File: src/rtl/apb_pkg.sv
// Shared types and constants for the APB3 slave memory.
package apb_pkg;

    typedef enum logic [1:0] {
        IDLE,
        WAIT,
        READY
    } apb_slv_state_t;

    localparam int APB_DATA_W = 32;
    localparam int MAX_WAIT   = 15;

endpackage

File: src/rtl/apb_regbank.sv
// DEPTH x 32 word storage: one synchronous write port, one asynchronous read port.
module apb_regbank
    import apb_pkg::*;
#(
    parameter int DEPTH = 16,
    parameter int IDX_W = $clog2(DEPTH)
) (
    input  logic                  clk,
    input  logic                  rst,
    input  logic                  we,
    input  logic [IDX_W-1:0]      widx,
    input  logic [APB_DATA_W-1:0] wdata,
    input  logic [IDX_W-1:0]      ridx,
    output logic [APB_DATA_W-1:0] rdata
);

    logic [APB_DATA_W-1:0] mem [DEPTH];

    always_ff @(posedge clk or posedge rst) begin
        if (rst) begin
            for (int i = 0; i < DEPTH; i++) begin
                mem[i] <= '0;
            end
        end else if (we) begin
            mem[widx] <= wdata;
        end
    end

    assign rdata = mem[ridx];

endmodule

File: src/rtl/apb_slave_mem.sv
// APB3 slave memory with a fixed number of wait states in the access phase.
// Optional APB_SLV_ERR_EN: out-of-range addresses answer with pslverr instead of wrapping.
module apb_slave_mem
    import apb_pkg::*;
#(
    parameter int DEPTH       = 16,
    parameter int ADDR_W      = 32,
    parameter int WAIT_STATES = 0
) (
    input  logic                  hclk,
    input  logic                  hreset,
    input  logic                  psel,
    input  logic                  penable,
    input  logic                  pwrite,
    input  logic [ADDR_W-1:0]     paddr,
    input  logic [APB_DATA_W-1:0] pwdata,
    output logic [APB_DATA_W-1:0] prdata,
    output logic                  pready,
    output logic                  pslverr
);

    localparam int IDX_W = $clog2(DEPTH);
    localparam int CNT_W = $clog2(MAX_WAIT + 1);
    localparam logic [CNT_W-1:0] CNT_INIT =
        (WAIT_STATES == 0) ? '0 : CNT_W'(WAIT_STATES - 1);
`ifdef APB_SLV_ERR_EN
    localparam bit ERR_EN = 1'b1;
`else
    localparam bit ERR_EN = 1'b0;
`endif

    apb_slv_state_t        state, state_nxt;
    logic [CNT_W-1:0]      cnt, cnt_nxt;
    logic [ADDR_W-1:0]     addr_q;
    logic                  write_q;
    logic [APB_DATA_W-1:0] wdata_q;

    logic                  setup;
    logic [ADDR_W-1:0]     addr_nxt;
    logic                  write_nxt;
    logic                  err_nxt;
    logic                  we;
    logic [APB_DATA_W-1:0] rdata;

    function automatic logic [IDX_W-1:0] idx_of(input logic [ADDR_W-1:0] a);
        return a[IDX_W+1:2];
    endfunction

    // Any address bit above the word-index field marks the access as out of range.
    function automatic logic addr_err(input logic [ADDR_W-1:0] a);
        return ERR_EN && (|(a >> (IDX_W + 2)));
    endfunction

    assign setup     = (state == IDLE) && psel && !penable;
    assign addr_nxt  = setup ? paddr  : addr_q;
    assign write_nxt = setup ? pwrite : write_q;
    assign err_nxt   = addr_err(addr_nxt);
    assign we        = (state == READY) && psel && penable && write_q && !addr_err(addr_q);

    always_comb begin
        state_nxt = state;
        cnt_nxt   = cnt;
        case (state)
            IDLE: begin
                if (setup) begin
                    state_nxt = (WAIT_STATES == 0) ? READY : WAIT;
                    cnt_nxt   = CNT_INIT;
                end
            end
            WAIT: begin
                if (!psel) begin
                    state_nxt = IDLE;
                end else if (cnt == '0) begin
                    state_nxt = READY;
                end else begin
                    cnt_nxt = cnt - 1'b1;
                end
            end
            READY:   state_nxt = IDLE;
            default: state_nxt = IDLE;
        endcase
    end

    always_ff @(posedge hclk or posedge hreset) begin
        if (hreset) begin
            state   <= IDLE;
            cnt     <= '0;
            pready  <= 1'b0;
            pslverr <= 1'b0;
            prdata  <= '0;
        end else begin
            state   <= state_nxt;
            cnt     <= cnt_nxt;
            pready  <= (state_nxt == READY);
            pslverr <= (state_nxt == READY) && err_nxt;
            prdata  <= ((state_nxt == READY) && !write_nxt && !err_nxt) ? rdata : '0;
        end
    end

    // Transfer attributes are captured once at setup; the access phase cannot alter them.
    always_ff @(posedge hclk) begin
        if (setup) begin
            addr_q  <= paddr;
            write_q <= pwrite;
            wdata_q <= pwdata;
        end
    end

    apb_regbank #(
        .DEPTH (DEPTH),
        .IDX_W (IDX_W)
    ) u_regbank (
        .clk   (hclk),
        .rst   (hreset),
        .we    (we),
        .widx  (idx_of(addr_q)),
        .wdata (wdata_q),
        .ridx  (idx_of(addr_nxt)),
        .rdata (rdata)
    );

endmodule

File: config.mk
export PLATFORM = ihp-sg13g2
export DESIGN_NAME = apb_slave_mem
export DESIGN_NICKNAME = d
export VERILOG_FILES = /design/src/rtl/apb_pkg.sv /design/src/rtl/apb_regbank.sv /design/src/rtl/apb_slave_mem.sv
export SDC_FILE = /design/constraint.sdc
export NUM_CORES = 1
export LEC_CHECK = 0
export ABC_CLOCK_PERIOD_IN_PS = 9880
export BUFFER_PORTS_ARGS = -buffer_cell sg13g2_buf_2
export CORE_UTILIZATION = 55
export DETAILED_ROUTE_END_ITERATION = 8
export PLACE_DENSITY = 0.8
export SLEW_MARGIN = 20
export SYNTH_ARGS = -nofsm -noshare
export SYNTH_HDL_FRONTEND = slang
export SYNTH_SLANG_ARGS = --single-unit
File: constraint.sdc
create_clock -name hclk -period 9.88 [get_ports hclk]
set_input_delay 0.494 -clock hclk [delete_from_list [all_inputs] [get_ports hclk]]
set_output_delay 0.494 -clock hclk [all_outputs]
set_load 0.005 [all_outputs]
==> results of run 1 <==
-- worst max-delay path, stage by stage --
cell	delay [ns]
buf_2	0.07
nor2b_2	0.17
nand4_1	0.26
nand3b_1	0.27
nor3_1	0.45
buf_1	0.34
buf_1	0.27
buf_1	0.38
buf_1	0.27
mux2_1	0.20
-- cell usage after synthesis --
master,n,area [um^2]
a21oi_2,1,14.5
buf_4,40,581
nor2b_1,8,72.6
nor3_1,2,18.1
nand2b_1,7,63.5
and2_1,4,36.3
nor2_2,4,43.5
inv_2,1,7.26
nand2_2,2,21.8
nand2_1,41,298
or4_1,1,14.5
nor2_1,17,123
nand2b_2,1,14.5
inv_1,7,38.1
mux2_1,570,10300
nor3_2,1,16.3
nand3b_1,3,38.1
buf_16,12,544
nand4_1,4,43.5
o21ai_1,11,99.8
a21o_1,2,25.4
nor2b_2,1,12.7
a22oi_1,55,597
tielo,1,7.26
or2_1,2,18.1
tiehi,1,7.26
buf_2,25,227
buf_8,43,1010
a21oi_1,2,18.1
buf_1,70,508
or3_1,2,25.4
dfrbpq_1,587,28800
and3_1,2,25.4
nand3_1,6,54.4
and4_1,1,14.5
mux4_1,121,4610
-- layer usage --
layer	share of wire, %	global-route usage [%]	vias to the layer above
Metal4	1.8	0.0998	4
Metal5	0.036	0	-
Metal1	-	-	7208
Metal2	54	24.3	7149
Metal3	44	15.4	219
-- registers in the layout, summed over array words and instances, names as in the netlist --
name / cells
cnt: 4
wdata_q: 32
pready: 1
prdata: 32
addr_q: 4
u_regbank.mem: 512
write_q: 1
state: 1
-- layout make-up --
type / count / area [um^2]
inverter: 8 / 47.2
timing repair buffer: 351 / 2680
fill: 3885 / 34500
multi-input combinational: 871 / 16700
sequential: 587 / 28800
tie: 38 / 276
clock buffer: 98 / 4450
-- power by group through the flow --
stage | Clock, uW | Combinational (uW) | Sequential, uW
finish | 2140 | 526 | 3560
global route | 2230 | 560 | 3570
CTS | 2150 | 526 | 3560
detailed placement | 0 | 521 | 3580
global placement | 0 | 511 | 3570
floorplan | 0 | 456 | 3580
-- worst max path at each step --
stage                         endpoint  slack (ns)  cells past startpoint
finish              u_regbank.mem[456]        6.90                     10
detailed placement  u_regbank.mem[458]        6.66                     10
CTS                 u_regbank.mem[456]        7.03                     10
floorplan                       cnt[0]        4.54                      1
global placement    u_regbank.mem[464]        6.72                     10
global route        u_regbank.mem[456]        6.79                     10
-- through the flow --
step,cells,hold WS (ns)
floorplan,1694,0.267
global placement,1855,0.277
detailed placement,1855,0.289
CTS,1953,0.295
global route,1953,0.253
finish,1953,0.296
-- cell families (layout without fill, tap and decap cells) --
logic type             count (synthesis)  after routing
muxes                                691            691
and+or+nand+nor                      109            109
DFF                                  587            587
other                                  2             38
AOI/OAI and AO/OA                     71             71
buffers and inverters                198            457
==> results.txt, run 1 <==
- For this run, the number of Yosys warnings is 1.
* Simple-gate area share of the yosys netlist: 1.97%
- In this run the horizontal extent of the chip is 332 um.
- Worst Reg-to-Reg Cells: 9
* Port buffer count: 73
- Once detailed placement completed, the half-perimeter wirelength came to 58600 um.
- The number of global-route vias before repair was 16125.
- Vias after detailed routing: 14580
- Fraction of layout instances using a drive strength above 1: 9.37%
- STA classifies the critical path endpoint as a flip-flop.
* Total track usage: 9.75%
- Xor and xnor fraction of the mapped netlist area: 0%
- For the pin with the worst max-slew slack, the measured transition is 0.788 ns.
* Num rows: 78
- Once layout is done, the placed cells without fillers occupy 52900 um^2.
- Gate power share: 8.4%
- Maximum count of clock buffers along a single path: 3
* Area of the mapped netlist: 48400 um^2
- Final Hold Vio Count: 0
- The run finished, with violations left.
* Max-cap violations: 0
- Fraction of power consumed by the clock network: 34.4%
* Wire length of the first global-routing pass: 126000 um
- Peak supply drop: 1.57 mV
- Sink count of the clock tree: 587
* Post-synthesis area per instance: 29.2 um^2
- Gates resized during post-CTS repair numbered 0.
* Compound-cell area share of the yosys netlist: 1.56%
* Total setup buffers inserted after CTS: 0
- Pre-CTS setup slack: 6.66 ns
- The clock reaches the later pin of the worst-skew pair after 0.33 ns.
- Final antenna diode count: 0
- From synthesis to final layout, the design area changed by 9.34%.
- Unrepaired setup endpoints after global routing: false
- First-pass DRT Iterations: 5
- The final reports fail on fanout limit.
- Height of the chip: 332 um
- I/O pin count: 103
* Portion of the post-synthesis area used by sequential elements: 59.5%
* Clock slew seen by the registers of the worst setup and hold paths: 0.02 ns
* Via-to-Cell Ratio: 7.47
- Final Util: 60.5%
- Maximum number of pins on one net before global-route repair: 17
* Post-route setup TNS: 0 ns
- By area, the combinational part of the netlist is dominated by multiplexers.
- The tree is rooted in a buf_16.
- Counting instances, the worst hold path has a depth of 1.
- Power Internal: 5230 uW
* Launching instance or port of the critical path: psel
- Slew headroom: 68.6%
* Average wire per cell in the routed design: 42.4 um
* Net load switching power: 995 uW
- Routability-driven placement finished with a final weighted congestion of 0.465.
- Number of CTS-inserted buffers: 91
* Reg-to-Reg End: u_regbank.mem[456]
- Arrival time of the worst setup path: 3.18 ns
- TritonCTS clock tree: built
* Final Total Pwr: 6230 uW
* Final period demand of the worst path: 2.98 ns
* Req. time, crit path: 10.08 ns
- Setup violations remaining at the end of the flow were counted as 0.
* Wirelength, routed: 82900 um
- 1st-iter DRT viols: 895
- After layout, the worst setup slack is 6.90 ns.
* Power Dens Cells: 118 nW/um^2
- Portion of netlist area occupied by mux cells: 30.9%
- In this run the worst hold path is classified as flip-flop to flip-flop.
- Destination of the worst hold path: cnt[3]
- Max-fanout violation count: 1
- The cell count after synthesis came out at 1658.
- The startpoint identified for the worst register-to-register timing path is state[0].
- The total overflow left after global routing is 0.
- Net count of the finished layout: 2017
- The number of antenna violations at the first check in global routing came to 0.
* Die ar.: 110000 um^2
- Critical Path Start Type: input port
* Number of flip-flops and latches in the synthesized netlist: 587
* Power share of the sequential group: 57.1%
- In the routed design, unresolved DRC markers number 0.
* Count of antenna-violating nets left after detailed routing: 0
- Cell area after placement: 48400 um^2
- The H-tree generated during clock tree synthesis spans 4 levels.
- Hold_sp: cnt[3]
* Static power due to leakage: 2.57 uW
- # hold bufs at CTS: 0
- Net switching is 16.0% of the power.
- Most used cells in the layout excluding fill and tap cells: dfrbpq_1, mux2_1, buf_1, mux4_1, buf_16
- Final clock skew: 0.0154 ns
- Total length of routed Metal4 wires: 1490 um
* Number of tapcells: 0
- The netlist uses 36 different library cells.
- Type of the worst setup path: input port to flip-flop
* Leading cell type in the layout, fill and taps excluded: dfrbpq_1
* Starting utilization of the core area: 55.4%
- Critical path peak fanout: 8
- In this run the standard cell core region covers 87300 um^2.
- Number of pins with negative max-slew slack in the final report: 0
- In this run the register-to-register setup slack is 6.98 ns.
- For this block, wires on Metal2 add up to 45000 um.
- Maximum clock rate: 336 MHz
- The routed design uses 36300 um of Metal3 wire.
- After layout, the worst path uses 30.2% of the clock period.
Note: power is estimated with default switching activity, not from simulation.
==> run 2: changes to the inputs <==
- ABC_CLOCK_PERIOD_IN_PS: 9880 -> 2470
- clock period: 9.88 -> 2.47 ns (I/O delays scaled with it)
==> results.txt, run 2 (synthesized netlist as in run 1, its figures left out) <==
* Average wire per cell in the routed design: 42.3 um (was 42.4 um)
- Leading cell type in the layout, fill and taps excluded: dfrbpq_1 (unchanged)
* Most used cells in the layout excluding fill and tap cells: dfrbpq_1, mux2_1, buf_1, buf_2, mux4_1 (was dfrbpq_1, mux2_1, buf_1, mux4_1, buf_16)
* Maximum count of clock buffers along a single path: 3 (unchanged)
- The row count was 78 (unchanged).
- The areal power density over the cells came to 464 nW/um^2 (was 118 nW/um^2).
- Run status: finished, violations left (unchanged)
- The global routing usage summed across all routing layers came to 10.0% (was 9.75%).
* Final Total Pwr: 25000 uW (was 6230 uW)
- The remaining routing DRC violations came to 0 (unchanged).
* H-tree lvl count: 4 (unchanged)
- The number of setup violations in the final report is 0 (unchanged).
- The capturing element type of the critical path is a flip-flop (unchanged).
* Type of the worst setup path: flip-flop to flip-flop (was input port to flip-flop)
- The vertical extent of the die is 332 um (unchanged).
* Net count of the finished layout: 2084 (was 2017)
- Max-fanout violation count: 1 (unchanged)
- The count of final max-slew check failures came to 0 (unchanged).
* Number of CTS-inserted buffers: 91 (unchanged)
- The required time of the critical path was 2.66 ns (was 10.08 ns).
* Layout area overhead: 11.4% (was 9.34%)
- The reported max-cap violation count is 0 (unchanged).
- The worst slew slack as a fraction of its limit was 76.8% (was 68.6%).
* Maximum clock rate: 483 MHz
- Final clock skew: 0.00869 ns (was 0.0154 ns)
- Arrival time of the worst setup path: 2.26 ns (was 3.18 ns)
- Number of tapcells: 0 (unchanged)
- The slew at the pin with the worst max-slew slack came to 0.581 ns (was 0.788 ns).
- Wirelength, routed: 85500 um (was 82900 um)
* CORE AREA: 87300 um^2 (unchanged)
- Registers with the most flip-flops: u_regbank.mem x512, prdata x32, wdata_q x32 (unchanged)
* Largest register FFs: 512 (unchanged)
* Starting utilization of the core area: 55.4% (unchanged)
- After layout, the minimum clock period comes to 2.07 ns.
- Wire length of the first global-routing pass: 130000 um (was 126000 um)
- Fill cells: 3763 (was 3885)
* Clock slew seen by the registers of the worst setup and hold paths: 0.02 ns (about the same)
- The final hold violation count came to 0 (unchanged).
* TritonCTS clock tree: built (unchanged)
- The share of cells above drive strength 1 was 12.3% (was 9.37%).
- Critical path peak fanout: 8 (unchanged)
- The number of antenna violations at the first check in global routing was 0 (unchanged).
- The register ranked first by flip-flop count was u_regbank.mem (unchanged).
- The total die area is 110000 um^2 (unchanged).
* Maximum number of pins on one net before global-route repair: 17 (unchanged)
* Static power due to leakage: 2.54 uW (was 2.57 uW)
- Die width: 332 um (unchanged)
- Global placement routability congestion: 0.468 (was 0.465)
- The first-pass iteration count of the detailed router came to 4 (was 5).
* Total congestion overflow: 0 (unchanged)
- The half-perimeter wire length of the detailed placement result was 60400 um (was 58600 um).
* Peak supply drop: 7.55 mV (was 1.57 mV)
* Via count of the first global-routing pass: 16621 (was 16125)
- The setup fix buffers added after clock tree synthesis came to 0 (unchanged).
- Port buffer count: 73 (unchanged)
- The detailed-route vias per instance came to 7.42 (was 7.47).
- The root buffer cell is buf_16 (unchanged).
- The number of DRC markers in iteration 0 was 652 (was 895).
- The core utilization of the finished layout is 61.7% (was 60.5%).
- Unrepaired setup endpoints after global routing: false (unchanged).
- Failing checks: fanout limit (unchanged).
- The startpoint kind of the worst setup timing path is a flip-flop (was input port).
- The clock net sink count was 587 (unchanged).
- I/O pin count: 103 (unchanged)
- Share of the clock period used by the worst path: 83.8%
- Post-route setup TNS: 0 ns (unchanged)
- Clock insertion delay at the later pin of the skew report: 0.32 ns (was 0.33 ns)
- The number of nets still failing antenna checks after routing is 0 (unchanged).
- The count of vias placed by the detailed router was 14999 (was 14580).
- HP Class: input port to flip-flop (was flip-flop to flip-flop)
[run 2: cell count changes in the layout (fill, tap and decap cells not counted), sizes merged]
cell         before  now
antennanp         0    1
buf             449  483
dlygate4sd3       0   33
[run 2: where the power goes]
| part | switching, uW | internal (uW) |
|---|---|---|
| logic | 883 | 1290 |
| clock network | 2810 | 5760 |
| registers | 320 | 13900 |
[run 2: final timing paths]
check | from | endpoint | slack [ns] | cells past startpoint
max | pready | prdata[14] | 0.40 | 9
min | penable | pready | 0.09 | 4
max reg2reg | pready | prdata[14] | 0.40 | 9
min reg2reg | cnt[3] | cnt[3] | 0.29 | 1
max in group asynchronous | hreset | u_regbank.mem[248] | 1.47 | 6
min in group asynchronous | hreset | u_regbank.mem[182] | 0.19 | 3
[run 2: per-stage QoR]
| stage | cells | cell area, um^2 | setup WS (ns) | hold WS (ns) |
|---|---|---|---|---|
| after global routing | 2020 | 53900 | 0.243 | 0.0644 |
| after detailed placement | 1889 | 48900 | 0.390 | 0.291 |
| after global placement | 1889 | 48900 | 0.416 | 0.284 |
| after floorplan | 1694 | 48600 | 0.933 | 0.253 |
| after CTS | 2020 | 53900 | 0.415 | 0.0466 |
| final | 2021 | 53900 | 0.400 | 0.0916 |
[run 2: timing repair]
item	in CTS	in global routing
hold buffers	33	0
endpoints found under the hold margin	33	0
resized for setup	0	0
[run 2: final cells by class]
cell class / count / area (um^2) / area share [%]
inverters: 8 / 58.1 / 0.108
repair buffers: 418 / 3670 / 6.81
multi-input cells: 871 / 16700 / 30.9
tie cells: 38 / 276 / 0.512
flip-flops and latches: 587 / 28800 / 53.4
clock buffers: 98 / 4450 / 8.25
diodes: 1 / 5.44 / 0.0101
[run 2: metal layers]
metal   global-route usage (%)  wire, um
Metal2                    25.2     46600
Metal3                    15.5     37100
Metal4                   0.257      1770
Metal5                       0         8
[run 2: critical path: stages (launching register included)]
cell and delay (ns):
dfrbpq_1 0.22, nor2_2 0.14, a21oi_2 0.11, nor2_2 0.16
buf_2 0.22, buf_1 0.30, buf_1 0.32, mux4_1 0.30
a22oi_1 0.09, nand2_1 0.07
==> run 3: changes to the inputs <==
- ABC_AREA: not set -> 1
- ABC_CLOCK_PERIOD_IN_PS: 2470 -> 1700
- PLACE_DENSITY: 0.8 -> 0.79
- clock period: 2.47 -> 1.7 ns (I/O delays scaled with it)
==> results.txt, run 3 <==
* Run status: finished, violations left (unchanged)
- Failing checks: fanout limit (unchanged)
* Registers with the most flip-flops: u_regbank.mem x512, prdata x32, wdata_q x32 (unchanged)
- List of most frequent post-synthesis cells: nand2_1, dfrbpq_1, o21ai_1 (was dfrbpq_1, mux2_1, mux4_1).
- Area fraction of the dominant cell type after synthesis: 56.1% (was 59.5%)
- Metal3 Wirelength: 47700 um (was 37100 um)
- Peak supply drop: 10.5 mV (was 7.55 mV)
- Slew headroom: 88.6% (was 76.8%)
* Post-route Metal2 wirelength: 54200 um (was 46600 um)
- Leading cell types by total area after synthesis: dfrbpq_1, o21ai_1, nand2_1 (was dfrbpq_1, mux2_1, mux4_1)
- The count of final max-slew check failures came to 0 (unchanged).
- Largest register FFs: 512 (unchanged)
- Critical Path Start Type: input port (was flip-flop)
* Static power due to leakage: 2.49 uW (was 2.54 uW)
- The number of nets still failing antenna checks after routing came to 0 (unchanged).
* Average wire per cell in the routed design: 29.5 um (was 42.3 um)
- Via-to-Cell Ratio: 6.65 (was 7.42)
* Cell chosen for the clock root: buf_16 (unchanged)
* Total track usage: 11.9% (was 10.0%)
* Final setup violation count: 0 (unchanged)
- Counting I/O delays and the setup requirement, the final critical path takes 1.70 ns.
- The count of buffers from port buffering is 73 (unchanged).
- The register ranked first by flip-flop count is u_regbank.mem (unchanged).
- The row count came to 80 (was 78).
* Yosys synthesis warning count: 1 (unchanged)
* Most used cells in the layout excluding fill and tap cells: nand2_1, dfrbpq_1, o21ai_1, nand3_1, nand2b_1 (was dfrbpq_1, mux2_1, buf_1, buf_2, mux4_1)
* Pre-CTS setup slack: -0.103 ns (was 0.390 ns)
- Leading cell type in the layout, fill and taps excluded: nand2_1 (was dfrbpq_1)
- Post-synthesis area per instance: 16.4 um^2 (was 29.2 um^2)
* Power Dens Cells: 652 nW/um^2 (was 464 nW/um^2)
- The cell with the most instances after synthesis is nand2_1 (was dfrbpq_1).
- The classification of the worst-slack hold path is input port to async pin (was input port to flip-flop).
* Final clock skew: 0.00634 ns (was 0.00869 ns)
* Register area: 28800 um^2 (about the same)
- Critical R2R Launch: pready (unchanged)
- Antenna violations before repair: 0 (unchanged)
* Starting utilization of the core area: 55.6% (was 55.4%)
- The clock net sink count is 587 (unchanged).
- Reg-to-reg setup timing slack: 0.03 ns (was 0.40 ns)
- The number of non-filler instances in the completed layout was 3680 (was 2021).
- Via count of the first global-routing pass: 23874 (was 16621)
- The clock tree from TritonCTS was built (unchanged).
- Final Hold Vio Count: 0 (unchanged)
- Fraction of layout instances using a drive strength above 1: 12.1% (was 12.3%)
- Die width: 340 um (was 332 um)
- Number of flip-flops and latches in the synthesized netlist: 587 (unchanged)
* Wire length of the first global-routing pass: 167000 um (was 130000 um)
- Wirelength, routed: 109000 um (was 85500 um)
- The cell type contributing the most total cell area after synthesis is dfrbpq_1 (unchanged).
- The vertical extent of the die is 340 um (was 332 um).
- The count of distinct cell types in the synthesized netlist was 24 (was 36).
- The worst setup path category is input port to flip-flop (was flip-flop to flip-flop).
- The wire length on Metal4 was 6640 um (was 1770 um).
- The clock input transition at the sequential cells of the worst setup and hold paths is 0.02 ns (about the same).
- Unrepaired setup endpoints after global routing: true (was false)
- H-tree lvl count: 4 (unchanged)
* Area of the mapped netlist: 51300 um^2 (was 48400 um^2)
* Share of the clock period used by the worst path: 99.9%
- Crit path setup slack, layout: 0.00189 ns (was 0.400 ns)
- Number of cells after detailed placement: 3524 (was 1889)
- Maximum clock rate: 589 MHz
- Clock insertion delay at the later pin of the skew report: 0.33 ns (was 0.32 ns)
- The capturing element type of the critical path was a flip-flop (unchanged).
- The number of diodes is 0 (was 1).
* Reg-to-Reg End: prdata[29] (was prdata[14])
- CORE AREA: 92200 um^2 (was 87300 um^2)
- The dominant synthesized flop cell is dfrbpq_1 (unchanged).
- Vias after detailed routing: 24464 (was 14999)
- The number of nets in the finished design came to 3744 (was 2084).
- Total congestion overflow: 0 (unchanged)
- Multi-input combinational cell area: 18400 um^2 (was 16700 um^2)
- The cell depth of the worst flop-to-flop path is 11 (was 9).
* I/O pin count: 103 (unchanged)
- Global placement routability congestion: 0.480 (was 0.468)
* Slew @ Worst Pin: 0.285 ns (was 0.581 ns)
- Max-fanout violation count: 1 (unchanged)
- The sequential cell area fraction in the yosys report is 56.1% (was 59.5%).
- The half-perimeter wire length of the detailed placement result is 77800 um (was 60400 um).
- The count of inserted tapcells was 0 (unchanged).
- The number of DRC markers in iteration 0 was 1659 (was 652).
- Post-synthesis instance total: 3123 (was 1658)
* Layout area overhead: 16.0% (was 11.4%)
- Max-cap violations: 0 (unchanged)
* Fill cells: 4327 (was 3763)
- The peak fanout along the critical path came to 8 (unchanged).
* Maximum count of clock buffers along a single path: 3 (unchanged)
- The number of buffers created by CTS is 91 (unchanged).
- Req. time, crit path: 1.89 ns (was 2.66 ns)
- The remaining routing DRC violations came to 0 (unchanged).
- The maximum number of pins on one net before global-route repair was 17 (unchanged).
- Die ar.: 116000 um^2 (was 110000 um^2)
* Arrival time of the worst setup path: 1.89 ns (was 2.26 ns)
* First-pass DRT Iterations: 5 (was 4)
==> run 3: cell count changes in the layout (fill, tap and decap cells not counted), sizes merged, moves of 4 or more <==
cell	change
a21oi	+76
a22oi	-55
and2	-4
buf	+277
inv	+105
mux2	-570
mux4	-121
nand2	+563
nand2b	+399
nand3	+473
nor2	+31
nor2b	-8
o21ai	+509
==> run 3: cell families after synthesis <==
logic type             after synthesis  synth area share [%]
other                                2                0.0283
XOR/XNOR                             1                0.0283
flip-flops                         587                  56.1
buffers and inverters              386                  8.09
AO/OA/AOI/OAI                      601                  10.7
AND/OR/NAND/NOR                   1546                  25.1
==> run 3: worst max path at each step <==
stage	from	to	cells past startpoint	slack (ns)
after floorplan	hreset	cnt[0]	1	0.20
after global placement	state[0]	u_regbank.mem[102]	8	-0.01
after detailed placement	state[0]	u_regbank.mem[63]	8	-0.10
after CTS	pready	prdata[3]	15	0.0009
after global routing	state[0]	u_regbank.mem[107]	10	-0.06
final	psel	prdata[29]	14	0.002
==> run 3: metrics by stage <==
step | setup TNS, ns | power, uW | cell area, um^2 | hold slack, ns | utilization, %
6_report | 0 | 38800 | 59400 | 0.125 | 64.5
5_1_grt | -1.31 | 39800 | 59400 | 0.101 | 64.5
4_1_cts | 0 | 38500 | 59000 | 0.0770 | 64.0
3_5_place_dp | -2.60 | 26000 | 53900 | 0.263 | 58.5
3_3_place_gp | -0.0528 | 25800 | 53900 | 0.261 | 58.5
2_1_floorplan | 0 | 24800 | 51500 | 0.199 | -
==> run 3: repair_timing <==
action,in CTS,in global routing
setup buffers,6,18
hold buffers,34,0
pin swaps,2,10
setup endpoints to repair,117,276
resized for setup,2,77
hold endpoints to repair,34,0
==> run 3: power breakdown <==
| part | switching (uW) | internal (uW) |
|---|---|---|
| clock network | 4170 | 8360 |
| registers | 505 | 20800 |
| logic | 2830 | 2030 |
| total | 7510 | 31200 |
==> run 3: area by class of cell <==
cell class / instances / area share (%)
Clock buffer: 98 / 7.48
Inverter: 113 / 1.10
Multi-Input combinational cell: 2148 / 31.0
Sequential cell: 587 / 48.4
Tie cell: 38 / 0.464
Timing Repair Buffer: 696 / 11.6
==> run 3: critical path, cell delays in order <==
cell and delay (ns):
dlygate4sd3_1 0.34, buf_2 0.08, inv_2 0.03, nor2_2 0.17, nand3_1 0.22, nand2_1 0.10, buf_4 0.15, buf_8 0.10
buf_4 0.13, buf_1 0.11, nand3_1 0.09, nand3_1 0.06, nand3_1 0.12, a21oi_2 0.10
==> run 3: per-layer routing <==
layer	track usage, %	share of wire [%]	up-vias
Metal1	-	-	11860
Metal2	29.1	50	11593
Metal3	18.8	44	1005
Metal4	0.449	6.1	6
Metal5	0.0324	0.064	-
